File: src/rtl/rx_ctrl.sv
// rx_ctrl: receive-side controller for the UART receiver.
//
// Generates the receiver sample clock from a programmable half-period
// divisor. Drains each completed character (i_rx_rdy/i_rx_data) with a
// one-cycle read-enable pulse. Buffers the character in a small circular
// FIFO that the host reads through a valid/ready port. A sticky overrun
// flag records any character that was dropped because the FIFO was full.
//
// Ports:
//   i_clk, i_nrst        clock; synchronous active-low reset
//   i_en                 enables the baud generator and new captures
//   i_div                half-period of o_clk_rx is i_div+1 cycles
//   o_clk_rx             sample clock to the receiver
//   i_rx_rdy, i_rx_data  receiver character-ready flag and data
//   o_rx_re              one-cycle read-enable pulse to the receiver
//   o_valid, o_data      FIFO head (valid when non-empty)
//   i_ready              host pop, taken when o_valid && i_ready
//   o_count              FIFO occupancy
//   o_overrun, i_clr_ovr sticky drop flag and its clear
module rx_ctrl #(
  parameter int WIDTH_DATA = 8,
  parameter int DIV_WIDTH  = 16,
  parameter int FIFO_DEPTH = 4
) (
  input  logic                          i_clk,
  input  logic                          i_nrst,
  input  logic                          i_en,
  input  logic [DIV_WIDTH-1:0]          i_div,
  output logic                          o_clk_rx,
  input  logic                          i_rx_rdy,
  input  logic [WIDTH_DATA-1:0]         i_rx_data,
  output logic                          o_rx_re,
  output logic                          o_valid,
  output logic [WIDTH_DATA-1:0]         o_data,
  input  logic                          i_ready,
  output logic [$clog2(FIFO_DEPTH):0]   o_count,
  output logic                          o_overrun,
  input  logic                          i_clr_ovr
);

  localparam int PTR_W = $clog2(FIFO_DEPTH);
  localparam int CNT_W = PTR_W + 1;
  localparam logic [CNT_W-1:0] DEPTH_C = CNT_W'(FIFO_DEPTH);

  typedef enum logic [1:0] {
    S_IDLE = 2'd0,
    S_ACK  = 2'd1,
    S_WAIT = 2'd2
  } state_t;

  logic [DIV_WIDTH-1:0]  baud_cnt;
  logic                  clk_rx_q;

  state_t                state;
  state_t                state_nxt;
  logic                  re_q;
  logic                  push;

  logic [WIDTH_DATA-1:0] mem [FIFO_DEPTH];
  logic [PTR_W-1:0]      wr_ptr;
  logic [PTR_W-1:0]      rd_ptr;
  logic [CNT_W-1:0]      count;
  logic                  ovr_q;
  logic                  pop;
  logic                  push_ok;
  logic                  drop;

  // Baud generator. The >= compare (not ==) lets a divisor lowered below the
  // current count wrap on the next cycle instead of running to 2^DIV_WIDTH.
  always_ff @(posedge i_clk) begin
    if (!i_nrst || !i_en) begin
      baud_cnt <= '0;
      clk_rx_q <= 1'b0;
    end else if (baud_cnt >= i_div) begin
      baud_cnt <= '0;
      clk_rx_q <= ~clk_rx_q;
    end else begin
      baud_cnt <= baud_cnt + DIV_WIDTH'(1);
    end
  end

  assign o_clk_rx = clk_rx_q;

  // Drain FSM: state register. The read-enable is registered from the
  // next state so it is a clean flop output, high exactly while in ACK.
  always_ff @(posedge i_clk) begin
    if (!i_nrst) begin
      state <= S_IDLE;
      re_q  <= 1'b0;
    end else begin
      state <= state_nxt;
      re_q  <= (state_nxt == S_ACK);
    end
  end

  // Drain FSM: next state. WAIT holds until rdy falls so a slow-falling
  // rdy never causes a second capture of the same character.
  always_comb begin
    state_nxt = state;
    case (state)
      S_IDLE:  if (i_en && i_rx_rdy) state_nxt = S_ACK;
      S_ACK:   state_nxt = S_WAIT;
      S_WAIT:  if (!i_rx_rdy) state_nxt = S_IDLE;
      default: state_nxt = S_IDLE;
    endcase
  end

  // Drain FSM: outputs. The capture happens on the IDLE->ACK edge.
  always_comb begin
    push = (state == S_IDLE) && i_en && i_rx_rdy;
  end

  assign o_rx_re = re_q;

  // A full FIFO still accepts a push when the host pops in the same cycle.
  always_comb begin
    pop     = (count != '0) && i_ready;
    push_ok = push && ((count != DEPTH_C) || pop);
    drop    = push && !push_ok;
  end

  // Storage carries no reset; stale entries are never visible because
  // o_data is gated by o_valid.
  always_ff @(posedge i_clk) begin
    if (push_ok) mem[wr_ptr] <= i_rx_data;
  end

  always_ff @(posedge i_clk) begin
    if (!i_nrst) begin
      wr_ptr <= '0;
      rd_ptr <= '0;
      count  <= '0;
      ovr_q  <= 1'b0;
    end else begin
      if (push_ok) wr_ptr <= wr_ptr + PTR_W'(1);
      if (pop)     rd_ptr <= rd_ptr + PTR_W'(1);
      case ({push_ok, pop})
        2'b10:   count <= count + CNT_W'(1);
        2'b01:   count <= count - CNT_W'(1);
        default: count <= count;
      endcase
      // A drop in the same cycle as a clear leaves the flag set.
      if (drop)           ovr_q <= 1'b1;
      else if (i_clr_ovr) ovr_q <= 1'b0;
    end
  end

  assign o_valid   = (count != '0);
  assign o_data    = o_valid ? mem[rd_ptr] : '0;
  assign o_count   = count;
  assign o_overrun = ovr_q;

endmodule

File: config.mk
export PLATFORM = asap7
export DESIGN_NAME = rx_ctrl
export DESIGN_NICKNAME = d
export VERILOG_FILES = /design/src/rtl/rx_ctrl.sv
export SDC_FILE = /design/constraint.sdc
export NUM_CORES = 1
export LEC_CHECK = 0
export BUFFER_PORTS_ARGS = -buffer_cell BUFx2_ASAP7_75t_R
export CORE_AREA = 2 2 11.3 11.5
export CORNER = BC
export DETAILED_ROUTE_END_ITERATION = 6
export DIE_AREA = 0 0 13.3 13.5
export GPL_TIMING_DRIVEN = 0
export PLACE_DENSITY = 0.77
export RECOVER_POWER = 25
export SLEW_MARGIN = 20
export SYNTH_ARGS = -nofsm -noshare
export SYNTH_HDL_FRONTEND = slang
export SYNTH_SLANG_ARGS = --single-unit
File: constraint.sdc
# times in ps, capacitances in fF
create_clock -name i_clk -period 310 [get_ports i_clk]
set_clock_uncertainty 5 [all_clocks]
set_input_delay 77.5 -clock i_clk [delete_from_list [all_inputs] [get_ports i_clk]]
set_output_delay 77.5 -clock i_clk [all_outputs]
set_load 3 [all_outputs]
==> key figures, run 1 <==
Drt
  – Drt wl/cell: 1.780 microns
  – Antenna-violating nets left: 0
  – Final WL: 856 microns
  – WL M3: 408 microns
  – M2 wire length: 347 microns
  – Initial DRC count: 92
  – Drt via density: 6.676
  – DRT Pass-1 Iters: 4
  – DRC: 0
  – Vias: 3,211
  – M4 wire length: 60 microns
  – Uppermost layer routed: M5

Global route
  – Grt ovf: 0
  – Largest net degree at the start of global routing: 11
  – Number of global-route vias before repair: 3,134
  – GRT Overall Usage: 5.919%
  – Global-route wire length before repair: 1.421 mm

STA
  – Unrepaired setup endpoints after global routing: false
  – Worst-margin pin slew: 65.08 ps
  – Fin crit period: 288.4 ps
  – PnR worst setup slack: 21.61 ps
  – Max-slew violations: 0
  – F_max: 3468 MHz
  – Setup TNS: 0 ps
  – Tcrit/Tclk final: 93.03%
  – Max_slew headroom: 79.66%
  – Final setup violating endpoints: 0
  – Hold Violations, Final: 0

CTS
  – # clock sinks: 61
  – H-tree level count: 3
  – Post-CTS Resized: 0
  – Clock transition at path regs: 24 ps
  – CTS Buf Count: 9
  – Worst skew pair latency: 45 ps
  – Post-CTS Setup Inserts: 0
  – Longest Clk Path Bufs: 2
  – CTS Hold Buffers Added: 0
  – CTS tree: done
  – CTS Root Cell: BUFx2

Power
  – LEAKAGE: 35.68 nW
  – VDD IR max: 3.470 mV
  – PD cells: 14,170 nW/um^2
  – Total power: 0.0007564 W

Yosys
  – Flops & latches, synth: 61
  – Warnings, synthesis: 1
  – Ys flop type: DFFHQNx1
  – Syn Inst Count: 353
  – Syn_area_per_cell: 0.1322 sq um
  – Post-synth design cell area: 46.67 sq um
  – Unique masters post-synth: 35
  – Syn nets: 383
  – Post-synth ARST share: 0%
  – Seq/Total Area, Yosys: 38.11%

Floorplan
  – IO Count: 45
  – Die X: 13.30 microns
  – Die Area: 179.6 sq um
  – Area of the core: 84.77 sq um
  – Initial Util: 55.06%
  – Row count: 34
  – Chip height: 13.50 microns

Critical path
  – Setup crit end kind: primary output
  – CP Max Fanout: 10
  – Startpoint types: flip-flop
  – FF-to-FF Start: baud_cnt[3]
  – Req. time, crit path: 228 ps
  – R2R setup slack: 77 ps
  – Reg2reg end: baud_cnt[14]
  – Setup CP Type: reg -> out
  – R2R depth: 5
  – Critical path arrival: 206 ps
  – CP Capture Point: o_data[4]

Place
  – Detailed Place HPWL: 640.5 microns
  – Number of port buffers: 44
  – RePlAce Congestion: 0.5293
  – Inst Count DP: 465
  – Pre-CTS WS: 49.62 ps

Outcome
  – Outcome: finished, final reports clean

Finish
  – Antenna fix cells: 0
  – Final non-filler cell total: 481
  – Final nets: 438
  – Fraction of layout cells with a size suffix above 1: 48.18%
  – Core Util, Final: 62.97%
  – Syn-to-layout area delta: 14.37%

Min path
  – Worst Hold Class: reg -> reg

Run
  – Max_cap viols: 0
==> report_power, final <==
part	leakage (nW)	switching (W)	internal, W	total [W]
clock network	1.26	0.000110	0.000115	0.000225
registers	9.12	0.0000294	0.000354	0.000384
logic	25.3	0.0000554	0.0000921	0.000148
total	35.7	0.000195	0.000561	0.000756
==> state kept, by name, indices dropped and copies added, names as in the netlist, named ones only <==
| register | flops |
|---|---|
| wr_ptr | 2 |
| state | 2 |
| baud_cnt | 16 |
| mem | 32 |
| o_clk_rx | 1 |
| o_count | 3 |
| o_overrun | 1 |
| rd_ptr | 2 |
==> worst max-delay path, cell delays in order (launching register included) <==
cell      delay, ps
DFFHQNx1         53
BUFx2            35
NAND2x1           9
OA211x2          26
OA21x2           17
BUFx2            16
==> metal layers <==
layer | track usage (%) | vias to the layer above
M3 | 11.68 | 123
M7 | 0 | -
M5 | 2.520 | 0
M4 | 2.097 | 33
M2 | 12.58 | 1715
M1 | - | 1340
M6 | 0 | 0
==> how the worst min path moves through the flow <==
stage | start | to | cells past startpoint
final | mem[2][6] | mem[2][6] | 2
after global routing | i_rx_data[0] | mem[3][0] | 2
after CTS | mem[2][7] | mem[2][7] | 2
after detailed placement | mem[3][4] | mem[3][4] | 2
after global placement | mem[3][3] | mem[3][3] | 2
after floorplan | mem[2][0] | mem[2][0] | 2
==> through the flow <==
step,hold slack [ps],instance area [sq um]
after global routing,40.79,53.38
final,40.53,53.38
after detailed placement,40.26,51.86
after global placement,40.02,51.86
after CTS,40.67,53.51
after floorplan,39.08,46.67
==> cell families (layout without fill, tap and decap cells) <==
family          count (synthesis)  count (layout)  synth area share [%]
simple gates                  135             135                 28.05
compound gates                 85              85                 20.40
flops                          61              61                 38.11
buf+inv                        53             113                 7.029
xor+xnor                       17              17                 5.842
fa+ha+maj                       2               2                0.5623
==> cell usage in the layout, fill, tap and decap left out, drive strengths merged, types with 5 or more instances in the layout <==
cell type	Yosys	final
AND2	16	16
AND3	7	7
AND4	12	12
AND5	8	8
AO21	6	6
BUF	22	80
DFFHQN	61	61
INV	31	33
NAND2	53	53
NOR2	6	6
OA21	40	40
OA211	20	20
OA22	5	5
OAI21	6	6
OR2	6	6
OR3	9	9
OR4	12	12
XNOR2	10	10
XOR2	7	7
==> synthesized netlist by cell type (7+ instances only) <==
library cell	number	area [sq um]
OA21x2	40	4.082
OA211x2	20	2.333
INVx1	30	1.312
AND3x1	7	0.6124
AND5x1	7	0.8165
OR3x1	9	0.7873
BUFx3	8	0.6998
OR4x1	12	1.225
XNOR2x2	10	1.604
XOR2x2	7	1.123
NAND2x1	53	4.636
AND2x2	16	1.400
DFFHQNx1	61	17.79
AND4x2	9	1.050
BUFx2	13	0.9477
==> layout make-up <==
| type | instances | area (sq um) |
|---|---|---|
| fill | 473 | 31.39 |
| multi-input combinational | 239 | 25.52 |
| sequential | 61 | 17.79 |
| timing repair buffer | 44 | 3.208 |
| tap | 68 | 1.983 |
| buffer | 22 | 1.881 |
| clock buffer | 14 | 1.502 |
| inverter | 31 | 1.356 |
| clock inverter | 2 | 0.1458 |
Note: power is estimated with default switching activity, not from simulation.
==> run 2, diff against run 1 <==
--- a/config.mk
+++ b/config.mk
@@ -6,12 +6,12 @@
 export NUM_CORES = 1
 export LEC_CHECK = 0
 export BUFFER_PORTS_ARGS = -buffer_cell BUFx2_ASAP7_75t_R
-export CORE_AREA = 2 2 11.3 11.5
+export CORE_AREA = 2 2 11.5 11.7
 export CORNER = BC
 export DETAILED_ROUTE_END_ITERATION = 6
-export DIE_AREA = 0 0 13.3 13.5
+export DIE_AREA = 0 0 13.5 13.7
 export GPL_TIMING_DRIVEN = 0
-export PLACE_DENSITY = 0.77
+export PLACE_DENSITY_LB_ADDON = 0.15
 export RECOVER_POWER = 25
 export SLEW_MARGIN = 20
 export SYNTH_ARGS = -nofsm -noshare
==> constraint.sdc (replaced) <==
# times in ps, capacitances in fF
create_clock -name i_clk -period 235 [get_ports i_clk]
set_clock_uncertainty 5 [all_clocks]
set_input_delay 58.75 -clock i_clk [delete_from_list [all_inputs] [get_ports i_clk]]
set_output_delay 58.75 -clock i_clk [all_outputs]
set_load 3 [all_outputs]
==> run 2 against run 1 <==
The run now ends with setup timing unresolved; sequential share of layout area is 0.79 points lower; clock-buffer cell count shrank 3; cell area increased by 2.8%; wire length is 1.4% higher; sequential power grew 32%; setup slack worse by 37 ps; register-to-register slack worse by 71 ps; critical endpoint unchanged; largest cell class unchanged; largest power group unchanged.
==> key figures, run 2 (synthesis gave the netlist of run 1 again) <==
CTS
  – # clock sinks: 61 (unchanged)
  – H-tree level count: 3 (unchanged)
  – Worst skew pair latency: 46 ps (about the same)
  – Longest Clk Path Bufs: 2 (unchanged)
  – CTS Buf Count: 9 (unchanged)
  – CTS Root Cell: BUFx2
  – CTS tree: done
  – Clock transition at path regs: 27 ps (+3 ps)
  – CTS Hold Buffers Added: 0 (unchanged)

STA
  – Max-slew violations: 0 (unchanged)
  – Worst Hold Slack: 23.15 ps (-17.37 ps)
  – Tcrit/Tclk final: 106.7%
  – Final setup violating endpoints: 8 (+8)
  – Hold Violations, Final: 0 (unchanged)
  – F_max: 3990 MHz
  – Unrepaired setup endpoints after global routing: true
  – Fin crit period: 250.6 ps
  – Worst-margin pin slew: 39.48 ps (-25.60 ps)
  – Max_slew headroom: 87.66% (+8.0 points)
  – PnR worst setup slack: -15.63 ps (-37.24 ps)

Min path
  – Worst Hold Class: in -> reg
  – Worst Hold Endpoint: mem[1][7]
  – Worst hold path depth: 2 (unchanged)
  – Hold path start: i_rx_data[7]

Critical path
  – Reg2reg end: baud_cnt[14]
  – Setup CP Type: reg -> out
  – CP dominant cell by count: BUFx6f
  – R2R depth: 5 (unchanged)
  – Startpoint types: flip-flop
  – R2R setup slack: 6 ps (-71 ps)
  – CP Cell Sequence: BUFx6f -> NAND2x1 -> OA211x2 -> OA21x2 -> BUFx6f
  – Largest stage delay on the critical path: 56 ps (+3 ps)
  – FF-to-FF Start: baud_cnt[1]
  – Req. time, crit path: 171 ps (-56 ps)
  – CP Max Fanout: 10 (unchanged)
  – Critical path arrival: 187 ps (-19 ps)
  – Setup crit end kind: primary output
  – Slowest CP cell: DFFHQNx2

Drt
  – M2 wire length: 357 microns (+2.9%)
  – Initial DRC count: 62 (-33%)
  – WL M3: 409 microns (+0.25%)
  – Drt via density: 6.670 (about the same)
  – DRT Pass-1 Iters: 3 (-1)
  – DRC: 0 (unchanged)
  – Vias: 3,275 (+2.0%)
  – M4 wire length: 75 microns (+25%)
  – Drt wl/cell: 1.768 microns (-0.66%)
  – Antenna-violating nets left: 0 (unchanged)
  – Final WL: 868 microns (+1.4%)

Global route
  – Grt ovf: 0 (unchanged)
  – Largest net degree at the start of global routing: 12 (+1)
  – GR peak layer: M2
  – M4 usage: 2.973% (+0.88 points)
  – Number of global-route vias before repair: 2,969 (-5.3%)
  – GR M2 Demand/Resource: 12.45% (-0.13 points)
  – GRT Overall Usage: 5.656% (-0.26 points)
  – Global-route wire length before repair: 1.391 mm (-2.1%)
  – Grt M3 use: 10.53% (-1.2 points)

Run
  – Max_cap viols: 0 (unchanged)

Power
  – PD cells: 17,610 nW/um^2 (+24%)
  – LEAKAGE: 38.50 nW (+7.9%)
  – VDD IR max: 4.092 mV (+18%)

Floorplan
  – IO Count: 45 (unchanged)
  – Row count: 35 (+2.9%)
  – Initial Util: 52.56% (-2.5 points)
  – Area of the core: 88.79 sq um (+4.7%)
  – Die Area: 185.0 sq um (+3.0%)
  – Die X: 13.50 microns (+1.5%)
  – Chip height: 13.70 microns (+1.5%)

Place
  – Inst Count DP: 467 (+0.43%)
  – Number of port buffers: 44 (unchanged)
  – RePlAce Congestion: 0.5320 (+0.51%)
  – Detailed Place HPWL: 633.6 microns (-1.1%)

Finish
  – Commonest non-fill, non-tap cell in the layout: DFFHQNx1
  – Commonest cells after routing, fill and taps aside: DFFHQNx1, BUFx2, NAND2x1
  – Fraction of layout cells with a size suffix above 1: 50.59% (+2.4 points)
  – Syn-to-layout area delta: 17.62%
  – Final non-filler cell total: 491 (+2.1%)
  – Antenna fix cells: 0 (unchanged)
  – Core Util, Final: 61.82% (-1.1 points)
  – Biggest register: mem
  – Final nets: 446 (+1.8%)
  – Max reg flops: 32 (unchanged)

Outcome
  – Outcome: finished, violations left
  – Violated checks: setup timing
run 2: per-layer routing:
| layer | vias to the layer above | share of wire (%) |
|---|---|---|
| M1 | 1355 | - |
| M7 | - | 0 |
| M6 | 0 | 0 |
| M4 | 31 | 8.6 |
| M2 | 1734 | 41 |
| M5 | 0 | 3.0 |
| M3 | 155 | 47 |
run 2: final cells by class:
cell class,count,area (sq um)
Buffer,22,2.070
Sequential cell,61,17.86
Inverter,31,1.356
Clock buffer,11,1.006
Timing Repair Buffer,52,4.520
Clock inverter,5,0.3937
Multi-Input combinational cell,239,25.65
Fill cell,480,33.90
Tap cell,70,2.041
run 2: what timing repair did:
item                                    CTS  global route
pin swaps                                 1             2
gates resized for setup                  28             3
endpoints found under the setup margin   10             9
cloned                                    0             1
setup buffers                             4             3
endpoints found under the hold margin     0             0
run 2: critical path, delay by kind of cell, from the launching register on:
family          cells  cell delay [ps]
simple gates        1                6
flops               1               56
buf+inv             2               34
compound gates      2               43
run 2: worst max-delay path by stage:
stage | startpoint | endpoint | slack [ps] | cells after the start
2_1_floorplan | baud_cnt[3] | baud_cnt[14] | 7 | 5
3_3_place_gp | i_ready | mem[3][7] | -5 | 8
3_5_place_dp | i_ready | mem[3][7] | -7 | 8
4_1_cts | flip-flop | o_data[1] | -17 | 5
5_1_grt | flip-flop | o_data[6] | -24 | 5
6_report | flip-flop | o_data[4] | -16 | 5
run 2: report_power, final:
group          internal [W]  leakage [nW]  total (W)  switching [W]
Combinational      0.000127          28.2   0.000203      0.0000757
Clock              0.000102         0.984   0.000258       0.000156
Sequential         0.000468          9.34   0.000505      0.0000375
Total              0.000697          38.5   0.000967       0.000269
run 2: metrics by stage:
stage	cell area, sq um	setup WS, ps	setup TNS [ps]	total power (W)
after global routing	54.89	-23.54	-182.8	0.0009955
after detailed placement	51.92	-6.665	-49.11	0.0007164
after floorplan	46.67	7.227	0	0.0006829
after CTS	54.60	-16.58	-127.7	0.0009695
final	54.89	-15.63	-118.0	0.0009665
after global placement	51.92	-5.458	-39.85	0.0007147
==> run 3, diff against run 2 <==
--- a/config.mk
+++ b/config.mk
@@ -6,14 +6,13 @@
 export NUM_CORES = 1
 export LEC_CHECK = 0
 export BUFFER_PORTS_ARGS = -buffer_cell BUFx2_ASAP7_75t_R
-export CORE_AREA = 2 2 11.5 11.7
+export CORE_AREA = 2 2 11.3 11.5
 export CORNER = BC
 export DETAILED_ROUTE_END_ITERATION = 6
-export DIE_AREA = 0 0 13.5 13.7
+export DIE_AREA = 0 0 13.3 13.5
 export GPL_TIMING_DRIVEN = 0
 export PLACE_DENSITY_LB_ADDON = 0.15
 export RECOVER_POWER = 25
-export SLEW_MARGIN = 20
 export SYNTH_ARGS = -nofsm -noshare
 export SYNTH_HDL_FRONTEND = slang
 export SYNTH_SLANG_ARGS = --single-unit
==> constraint.sdc (replaced) <==
# times in ps, capacitances in fF
create_clock -name i_clk -period 290 [get_ports i_clk]
set_clock_uncertainty 5 [all_clocks]
set_input_delay 72.5 -clock i_clk [delete_from_list [all_inputs] [get_ports i_clk]]
set_output_delay 72.5 -clock i_clk [all_outputs]
set_load 3 [all_outputs]
==> run 3 against run 2 <==
Setup slack better by 24 ps; critical endpoint is now o_data[7]; combinational power shrank 22%; via count is 1.6% lower; the run now ends clean; register-to-register slack better by 44 ps.
==> key figures, run 3 (synthesis gave the netlist of run 1 again) <==
Drt
  – DRT Pass-1 Iters: 4 (+1)
  – Drt wl/cell: 1.823 microns (+3.1%)
  – Initial DRC count: 66 (+6.5%)
  – DRC: 0 (unchanged)
  – M2 wire length: 380 microns (+6.4%)
  – Antenna-violating nets left: 0 (unchanged)
  – Final WL: 875 microns (+0.81%)
  – WL M3: 390 microns (-4.6%)
  – Drt via density: 6.713 (+0.64%)
  – M4 wire length: 77 microns (+2.7%)
  – Vias: 3,222 (-1.6%)

Critical path
  – Req. time, crit path: 213 ps (+41 ps)
  – FF-to-FF Start: baud_cnt[3]
  – Startpoint types: flip-flop
  – Reg2reg end: baud_cnt[14]
  – R2R setup slack: 49 ps (+44 ps)
  – CP Max Fanout: 9 (-1)
  – Setup crit end kind: primary output
  – Critical path arrival: 204 ps (+17 ps)
  – Setup CP Type: reg -> out
  – R2R depth: 5 (unchanged)

Finish
  – # fillers: 464 (-3.3%)
  – Commonest non-fill, non-tap cell in the layout: BUFx2
  – Antenna fix cells: 0 (unchanged)
  – Max reg flops: 32 (unchanged)
  – Commonest cells after routing, fill and taps aside: BUFx2, DFFHQNx1, NAND2x1
  – Fraction of layout cells with a size suffix above 1: 48.06% (-2.5 points)
  – Syn-to-layout area delta: 15.03%
  – Final nets: 438 (-1.8%)
  – Biggest register: mem

Floorplan
  – IO Count: 45 (unchanged)
  – Initial Util: 55.06% (+2.5 points)
  – Row count: 34 (-2.9%)
  – Die X: 13.30 microns (-1.5%)
  – Chip height: 13.50 microns (-1.5%)
  – Die Area: 179.6 sq um (-2.9%)
  – Area of the core: 84.77 sq um (-4.5%)

Global route
  – Largest net degree at the start of global routing: 11 (-1)
  – M4 usage: 2.643% (-0.33 points)
  – Grt M3 use: 10.77% (+0.24 points)
  – GR M2 Demand/Resource: 14.21% (+1.8 points)
  – GRT Overall Usage: 6.081% (+0.43 points)
  – Global-route wire length before repair: 1.440 mm (+3.5%)
  – Grt ovf: 0 (unchanged)
  – GR peak layer: M2
  – Number of global-route vias before repair: 3,082 (+3.8%)

CTS
  – Post-CTS Setup Inserts: 0 (-4)
  – # clock sinks: 61 (unchanged)
  – CTS tree: done
  – CTS Hold Buffers Added: 0 (unchanged)
  – Clock transition at path regs: 24 ps (-3 ps)
  – CTS Buf Count: 9 (unchanged)
  – Longest Clk Path Bufs: 2 (unchanged)
  – Worst skew pair latency: 45 ps (-2 ps)
  – CTS Root Cell: BUFx2
  – Post-CTS Resized: 0 (-100%)
  – H-tree level count: 3 (unchanged)

Power
  – PD cells: 15,580 nW/um^2 (-12%)
  – LEAKAGE: 36.14 nW (-6.1%)
  – VDD IR max: 4.342 mV (+6.1%)
  – Total power: 0.0008365 W (-13%)

Run
  – Max_cap viols: 0 (unchanged)

Min path
  – Worst Hold Endpoint: mem[2][4]
  – Worst hold path depth: 2 (unchanged)
  – Worst Hold Class: in -> reg
  – Hold path start: i_rx_data[4]

STA
  – Worst-margin pin slew: 64.03 ps (+24.56 ps)
  – Setup TNS: 0 ps (+118.0 ps)
  – Tcrit/Tclk final: 97.02%
  – Final setup violating endpoints: 0 (-8)
  – Hold Violations, Final: 0 (unchanged)
  – Worst Hold Slack: 37.89 ps (+14.74 ps)
  – Max_slew headroom: 79.99% (-7.7 points)
  – PnR worst setup slack: 8.651 ps (+24.28 ps)
  – Unrepaired setup endpoints after global routing: false
  – Max-slew violations: 0 (unchanged)
  – F_max: 3554 MHz
  – Fin crit period: 281.3 ps

Place
  – Pre-CTS WS: 34.15 ps (+40.82 ps)
  – RePlAce Congestion: 0.5371 (+0.96%)
  – Number of port buffers: 44 (unchanged)
  – Detailed Place HPWL: 625.6 microns (-1.3%)

Outcome
  – Outcome: finished, final reports clean
## run 3: cell count changes in the layout (fill, tap and decap cells not counted), moves of 3 or more
cell | previous run | this run
BUFx2 | 55 | 68
BUFx3 | 16 | 6
BUFx6f | 10 | 0
DFFHQNx1 | 56 | 61
DFFHQNx2 | 5 | 0
INVx3 | 4 | 1
## run 3: cell type report
class,count,area [sq um],share of cell area [%]
Buffer,22,1.881,3.504
Inverter,31,1.356,2.526
Clock inverter,1,0.07290,0.1358
Tap cell,68,1.983,3.694
Multi-Input combinational cell,239,25.60,47.69
Clock buffer,14,1.793,3.341
Timing Repair Buffer,44,3.208,5.975
Sequential cell,61,17.79,33.13
## run 3: worst max-delay path by stage
stage / start / to / depth (start not counted)
after floorplan: i_div[15] / baud_cnt[12] / 6
after global placement: i_div[15] / baud_cnt[12] / 7
after detailed placement: i_div[15] / baud_cnt[12] / 7
after CTS: flip-flop / o_data[7] / 4
after global routing: flip-flop / o_data[7] / 4
final: flip-flop / o_data[7] / 4
## run 3: critical path, cell delays in order (launching register included)
cell and delay, ps:
DFFHQNx1 59, INVx1 28, OA211x2 37, OA21x2 17, BUFx2 17
## run 3: stage by stage
step	util, %	std cells	instance area [sq um]
finish	63.33	480	53.68
global route	63.33	480	53.68
detailed placement	61.18	465	51.86
floorplan	-	353	46.67
CTS	63.38	480	53.73
global placement	61.18	465	51.86
## run 3: per-layer routing
metal	part of all wire [%]	vias to the layer above
M1	-	1339
M2	43	1720
M3	45	134
M4	8.8	29
M5	3.1	0
M6	0	0
M7	0	-
## run 3: power breakdown
group / switching [W] / internal [W]
Clock: 0.000117 / 0.000151
Combinational: 0.0000597 / 0.0000985
Sequential: 0.0000314 / 0.000379
